==> config.mk <==
export PLATFORM = ihp-sg13g2
export DESIGN_NAME = frame_sync_digit_loader
export DESIGN_NICKNAME = d
export VERILOG_FILES = /design/src/rtl/display_pkg.sv /design/src/rtl/bcd_dabble_step.sv /design/src/rtl/frame_sync_digit_loader.sv
export SDC_FILE = /design/constraint.sdc
export NUM_CORES = 1
export LEC_CHECK = 0
export ABC_AREA = 1
export BUFFER_PORTS_ARGS = -buffer_cell sg13g2_buf_2
export CORE_MARGIN = 24
export CORE_UTILIZATION = 55
export CTS_BUF_LIST = sg13g2_buf_16
export DETAILED_ROUTE_END_ITERATION = 12
export PLACE_DENSITY = 0.8
export SYNTH_ARGS = -nofsm -noshare
export SYNTH_HDL_FRONTEND = slang
export SYNTH_SLANG_ARGS = --single-unit
export TNS_END_PERCENT = 5
==> constraint.sdc <==
create_clock -name clk -period 1.7 [get_ports clk]
set_input_delay 0.255 -clock clk [delete_from_list [all_inputs] [get_ports clk]]
set_output_delay 0.255 -clock clk [all_outputs]
set_load 0.05 [all_outputs]
==> src/rtl/display_pkg.sv <==
// Shared types and constants for the frame-synchronised digit loader.
//   state_e       : loader FSM states
//   bcd_nibble_t  : one BCD digit
//   NIBBLE_W      : bits per BCD digit
//   DIGIT_MAX     : largest displayable value for the default 4-digit display
//   pow10()       : constant helper, 10**n
package display_pkg;

   localparam int NIBBLE_W   = 4;
   localparam int DIGITS_DEF = 4;

   typedef logic [NIBBLE_W-1:0] bcd_nibble_t;

   typedef enum logic [1:0] {
      IDLE    = 2'd0,
      CONVERT = 2'd1,
      PENDING = 2'd2,
      COMMIT  = 2'd3
   } state_e;

   function automatic int unsigned pow10(input int unsigned n);
      int unsigned r;
      r = 1;
      for (int unsigned i = 0; i < n; i++) r = r * 10;
      return r;
   endfunction

   localparam int unsigned DIGIT_MAX = pow10(DIGITS_DEF) - 1;

endpackage

==> src/rtl/bcd_dabble_step.sv <==
// One double-dabble iteration: every BCD nibble >= 5 gets +3, then the
// concatenation {bcd, bin} is shifted left by one bit.
//   bcd_i / bcd_o : BCD accumulator, DIGITS+1 nibbles
//   bin_i / bin_o : remaining binary bits, MSB shifts into the accumulator
module bcd_dabble_step
   import display_pkg::*;
#(
   parameter int IN_W   = 16,
   parameter int DIGITS = 4
) (
   input  logic [NIBBLE_W*(DIGITS+1)-1:0] bcd_i,
   input  logic [IN_W-1:0]                bin_i,
   output logic [NIBBLE_W*(DIGITS+1)-1:0] bcd_o,
   output logic [IN_W-1:0]                bin_o
);

   localparam int ACC_W = NIBBLE_W*(DIGITS+1);

   logic [ACC_W-1:0] adj;

   always_comb begin
      adj = bcd_i;
      for (int i = 0; i < DIGITS+1; i++) begin
         if (bcd_i[i*NIBBLE_W +: NIBBLE_W] >= bcd_nibble_t'(5))
            adj[i*NIBBLE_W +: NIBBLE_W] = bcd_i[i*NIBBLE_W +: NIBBLE_W] + bcd_nibble_t'(3);
      end
   end

   assign {bcd_o, bin_o} = {adj, bin_i} << 1;

endmodule

==> src/rtl/frame_sync_digit_loader.sv <==
// Accepts a binary result over valid/ready, converts it to BCD with a
// sequential double-dabble (IN_W cycles) and commits the digits to the
// picture generator's `numbers` bus only at the start of vertical sync.
//
// Ports:
//   clk          : pixel/system clock (same as VGA_sync)
//   rst_n        : asynchronous active-low reset
//   in_valid     : calculator presents in_value
//   in_ready     : loader can accept (IDLE only)
//   in_value     : unsigned binary result, IN_W bits
//   vsync_in     : vga_v_sync, same clock domain
//   numbers      : BCD digits, nibble 0 = leftmost (most significant) digit
//   busy         : high in CONVERT, PENDING or COMMIT
//   commit_pulse : one-cycle strobe in the cycle `numbers` changes
//   ovf          : value was clamped to the display maximum
//
// Build option DIGIT_SATURATE_EN: inputs above 10^DIGITS-1 are clamped to
// 10^DIGITS-1 and ovf reports it from commit to commit. Without it values
// are shown modulo 10^DIGITS and ovf is tied low.
//
// state   | meaning
// --------+---------------------------------------------------------
// IDLE    | in_ready high, waiting for in_valid
// CONVERT | IN_W double-dabble iterations
// PENDING | digits ready, waiting for the start of vertical sync
// COMMIT  | numbers just loaded, commit_pulse high
module frame_sync_digit_loader
   import display_pkg::*;
#(
   parameter int IN_W             = 16,
   parameter int DIGITS           = 4,
   parameter int VSYNC_ACTIVE_LOW = 1
) (
   input  logic                  clk,
   input  logic                  rst_n,
   input  logic                  in_valid,
   output logic                  in_ready,
   input  logic [IN_W-1:0]       in_value,
   input  logic                  vsync_in,
   output logic [4*DIGITS-1:0]   numbers,
   output logic                  busy,
   output logic                  commit_pulse,
   output logic                  ovf
);

   localparam int              ACC_W       = NIBBLE_W*(DIGITS+1);
   localparam int              CNT_W       = (IN_W > 1) ? $clog2(IN_W) : 1;
   localparam logic [CNT_W-1:0] CNT_LAST   = CNT_W'(IN_W-1);
   localparam logic            VS_INACTIVE = (VSYNC_ACTIVE_LOW != 0);

   state_e              state_q, state_d;
   logic [ACC_W-1:0]    bcd_q, bcd_d, bcd_step;
   logic [IN_W-1:0]     bin_q, bin_d, bin_step;
   logic [CNT_W-1:0]    cnt_q, cnt_d;
   logic                vsync_q;
   logic                vsync_edge;
   logic [4*DIGITS-1:0] numbers_q, numbers_d, digits_ordered;
   logic [IN_W-1:0]     load_value;
   logic                accept;
   logic                commit_go;

   assign accept     = (state_q == IDLE) && in_valid;
   // Start of vsync: previous sample inactive, current sample active.
   assign vsync_edge = (vsync_q == VS_INACTIVE) && (vsync_in != VS_INACTIVE);
   assign commit_go  = (state_q == PENDING) && vsync_edge;

`ifdef DIGIT_SATURATE_EN
   // Assumes 10^DIGITS-1 is representable in IN_W bits.
   localparam logic [IN_W-1:0] SAT_VAL = IN_W'(pow10(DIGITS) - 1);

   logic sat_hit;
   logic ovf_pending_q, ovf_pending_d;
   logic ovf_q, ovf_d;

   assign sat_hit    = (in_value > SAT_VAL);
   assign load_value = sat_hit ? SAT_VAL : in_value;

   always_comb begin
      ovf_pending_d = ovf_pending_q;
      ovf_d         = ovf_q;
      if (accept)    ovf_pending_d = sat_hit;
      if (commit_go) ovf_d         = ovf_pending_q;
   end

   always_ff @(posedge clk or negedge rst_n) begin
      if (!rst_n) begin
         ovf_pending_q <= 1'b0;
         ovf_q         <= 1'b0;
      end else begin
         ovf_pending_q <= ovf_pending_d;
         ovf_q         <= ovf_d;
      end
   end

   assign ovf = ovf_q;
`else
   assign load_value = in_value;
   assign ovf        = 1'b0;
`endif

   bcd_dabble_step #(
      .IN_W   (IN_W),
      .DIGITS (DIGITS)
   ) u_step (
      .bcd_i (bcd_q),
      .bin_i (bin_q),
      .bcd_o (bcd_step),
      .bin_o (bin_step)
   );

   // Accumulator keeps units in the low nibble; the display wants the most
   // significant kept digit in nibble 0. The extra top nibble is dropped,
   // which gives value mod 10^DIGITS.
   always_comb begin
      digits_ordered = '0;
      for (int i = 0; i < DIGITS; i++)
         digits_ordered[i*NIBBLE_W +: NIBBLE_W] = bcd_q[(DIGITS-1-i)*NIBBLE_W +: NIBBLE_W];
   end

   // FSM: state register
   always_ff @(posedge clk or negedge rst_n) begin
      if (!rst_n) state_q <= IDLE;
      else        state_q <= state_d;
   end

   // FSM: next state
   always_comb begin
      state_d = state_q;
      case (state_q)
         IDLE:    if (in_valid)            state_d = CONVERT;
         CONVERT: if (cnt_q == CNT_LAST)   state_d = PENDING;
         PENDING: if (vsync_edge)          state_d = COMMIT;
         COMMIT:                           state_d = IDLE;
         default:                          state_d = IDLE;
      endcase
   end

   // FSM: outputs
   always_comb begin
      in_ready     = 1'b0;
      busy         = 1'b1;
      commit_pulse = 1'b0;
      case (state_q)
         IDLE: begin
            in_ready = 1'b1;
            busy     = 1'b0;
         end
         COMMIT:  commit_pulse = 1'b1;
         default: ;
      endcase
   end

   // Datapath next state
   always_comb begin
      bcd_d     = bcd_q;
      bin_d     = bin_q;
      cnt_d     = cnt_q;
      numbers_d = numbers_q;
      if (accept) begin
         bin_d = load_value;
         bcd_d = '0;
         cnt_d = '0;
      end else if (state_q == CONVERT) begin
         bcd_d = bcd_step;
         bin_d = bin_step;
         cnt_d = cnt_q + 1'b1;
      end
      // numbers changes on entry to COMMIT so it moves together with commit_pulse.
      if (commit_go) numbers_d = digits_ordered;
   end

   always_ff @(posedge clk or negedge rst_n) begin
      if (!rst_n) begin
         bcd_q     <= '0;
         bin_q     <= '0;
         cnt_q     <= '0;
         vsync_q   <= VS_INACTIVE;
         numbers_q <= '0;
      end else begin
         bcd_q     <= bcd_d;
         bin_q     <= bin_d;
         cnt_q     <= cnt_d;
         vsync_q   <= vsync_in;
         numbers_q <= numbers_d;
      end
   end

   assign numbers = numbers_q;

endmodule

==> metrics.txt <==
diodes inserted=0; Detail Route Antenna Nets=0; non-filler cells, final=326; Setup crit start=state_q[0]; Crit path largest cell delay=0.23 ns; Fmax=0.819 GHz; outcome=finished clean; Worst setup SP type=register; DRT Metal2 WL=4170 um; CP max-delay cell=dfrbpq_1; ratio of final minimum period to clock period=71.9%; Post-Route WL=7800 um; most frequent CP cell=buf_1; register area=0.00269 sq mm; CTS tree=built; clock network latency to the later pin of the worst-skew pair=0.16 ns; largest net degree at the start of global routing=9; initial antenna violation count=0; Worst-path clk slew=0.02 ns; Iter 0 DRT Violations=92; Via Count=1,951; pwr dens=986 mW/mm^2; synth warn=1; RSZ-0062 raised after global routing=false; Compound-Gate Fraction of Synth Area=14.2%; Post-route DRC=0; worst-margin pin slew=0.275 ns; first-pass GRT wire length=12,700 um; Area Growth Syn to Fin=18.3%; Hold Fails Final Rpt=0; Netlist Area Pre-Place=0.00450 sq mm; Mapped Cells=263; dominant cell type by area after synthesis=dfrbpq_1; TNS Setup=0 ns; vias in the first global route=2,023; clock sink count=55; cts hold-fix bufs=0; area share of the leading cell type in the synthesized netlist=59.9%; Rel. slew slack=89.0%; Setup Fix Bufs, Post-CTS=0; boundary pin count=40; Synth Net Count=283; commonest non-fill, non-tap cell in the layout=nand2_1; r2r worst-path depth=6; cell area after layout=0.00532 sq mm; initial core utilization=57.3%; cts repair resizes=0; clk buf depth=2; vias per cell=5.98; R2R Path End=bin_q[3]; Placed Instance Area=0.00491 sq mm; Worst IR Drop VDD=11,000 uV; TAP cells=0; Max Cap Viol=0; max-slew violations=0; root buf cell=buf_16; global-route usage over all layers=5.84%; post-synthesis cell type count=23; Core Footprint=0.00785 sq mm; GP Congestion=0.493; Setup CP Type=reg -> reg; synthesized flop and latch total=55; Leakage=196 nW; post-layout minimum cycle time=1.22 ns; XOR/XNOR Fraction of Synth Area=1.29%; Tot Pwr=5.24 mW; pins over their fanout limit=0; Routed WL per cell=23.9 um; share of cells above drive strength 1=17.5%; Std-Cell Rows=23; placed insts=316; Worst setup EP type=register; HP Class=in -> reg; sequential-to-total area share from yosys stat=59.9%; simple-gate share of the synthesized area=15.1%; Critical Path AT=1.25 ns; Die Wd=138 um; Die ar.=0.0192 sq mm; final setup fails=0; reg-to-reg startpoint=state_q[0]; final clock skew=0.00220 ns; nets@finish=347; Worst EP required=1.73 ns; H-tree depth=3; most frequent cells in the layout=59 x nand2_1, 55 x dfrbpq_1, 43 x o21ai_1; CP Cell Sequence=inv_4, nor2_2, buf_1, buf_1, a22oi_1, o21ai_1; placed wire-length estimate=6000 um; First-pass DRT Iterations=4; CTS buffer count=9; area of the multi-input gates=0.00145 sq mm; Synth Area per Inst=17.1 sq um; IO buf count=38; worst hold endpoint=vsync_q; crit-path max FO=8; WL Metal3=3470 um; min-delay src=vsync_in; synth top area cells=dfrbpq_1 60%, nand2_1 9.5%, o21ai_1 8.7%; worst hold stages=2; die height=138 um; mux cell area share after synthesis=1.61%; DR WL Metal4=166 um; filler instances=368; R2R Setup Slk=0.48 ns; main combinational cell family by area after synthesis=simple AND/OR/NAND/NOR gates; total congestion overflow=0
[flip-flops by register name, indices dropped and copies added, names as in the netlist]
name	flops
cnt_q	4
bcd_q	16
state_q	2
vsync_q	1
bin_q	16
numbers	16
[synth_stat cells]
master,count
buf_8,2
o21ai_1,43
nand3_1,12
buf_2,8
a22oi_1,15
mux2_1,4
nor2_2,2
a21o_1,1
nor2_1,3
nor3_1,3
nand3b_1,4
xnor2_1,4
tielo,1
a21oi_1,8
inv_2,4
inv_1,30
nand2b_1,1
buf_1,1
dfrbpq_1,55
nand2_2,1
inv_4,1
inv_8,1
nand2_1,59
[cell families after synthesis]
logic type / after synthesis
AND/OR/NAND/NOR: 85
flip-flops: 55
buffers and inverters: 47
AO/OA/AOI/OAI: 67
multiplexers: 4
XOR/XNOR: 4
other: 1
[where the power goes]
part	total (mW)	internal, mW	switching, mW
Clock	1.12	0.771	0.352
Sequential	2.71	2.50	0.202
Combinational	1.41	0.478	0.935
[layout make-up]
class / count / share of cell area, %
sequential: 55 / 50.6
inverter: 36 / 4.16
tie: 1 / 0.136
clock inverter: 1 / 0.102
multi-input combinational: 160 / 27.2
clock buffer: 9 / 7.67
timing repair buffer: 64 / 10.1
[critical path, delay by kind of cell, from the launching register on]
family / cells / cell delay (ns)
compound gates: 2 / 0.19
buf+inv: 3 / 0.49
flops: 1 / 0.23
simple gates: 1 / 0.18
[worst max path at each step]
stage / cells after the start / endpoint / slack (ns)
floorplan: 6 / bin_q[11] / 0.68
global placement: 6 / bin_q[4] / 0.55
detailed placement: 6 / bin_q[6] / 0.47
CTS: 6 / bin_q[3] / 0.47
global route: 6 / bin_q[3] / 0.35
finish: 6 / bin_q[3] / 0.48
[per-layer routing]
layer,global-route usage [%],part of all wire [%],vias to the layer above
Metal1,-,-,1038
Metal2,15.0,53,878
Metal3,9.04,44,35
Metal4,0,2.1,0
Metal5,0,0,-
[stage by stage]
| step | utilization (%) | hold WS, ns | setup WS, ns |
|---|---|---|---|
| CTS | 67.8 | 0.216 | 0.470 |
| floorplan | - | 0.264 | 0.677 |
| global placement | 62.5 | 0.276 | 0.551 |
| finish | 67.8 | 0.220 | 0.479 |
| detailed placement | 62.5 | 0.283 | 0.468 |
| global route | 67.8 | 0.218 | 0.355 |
Note: power is estimated with default switching activity, not from simulation.
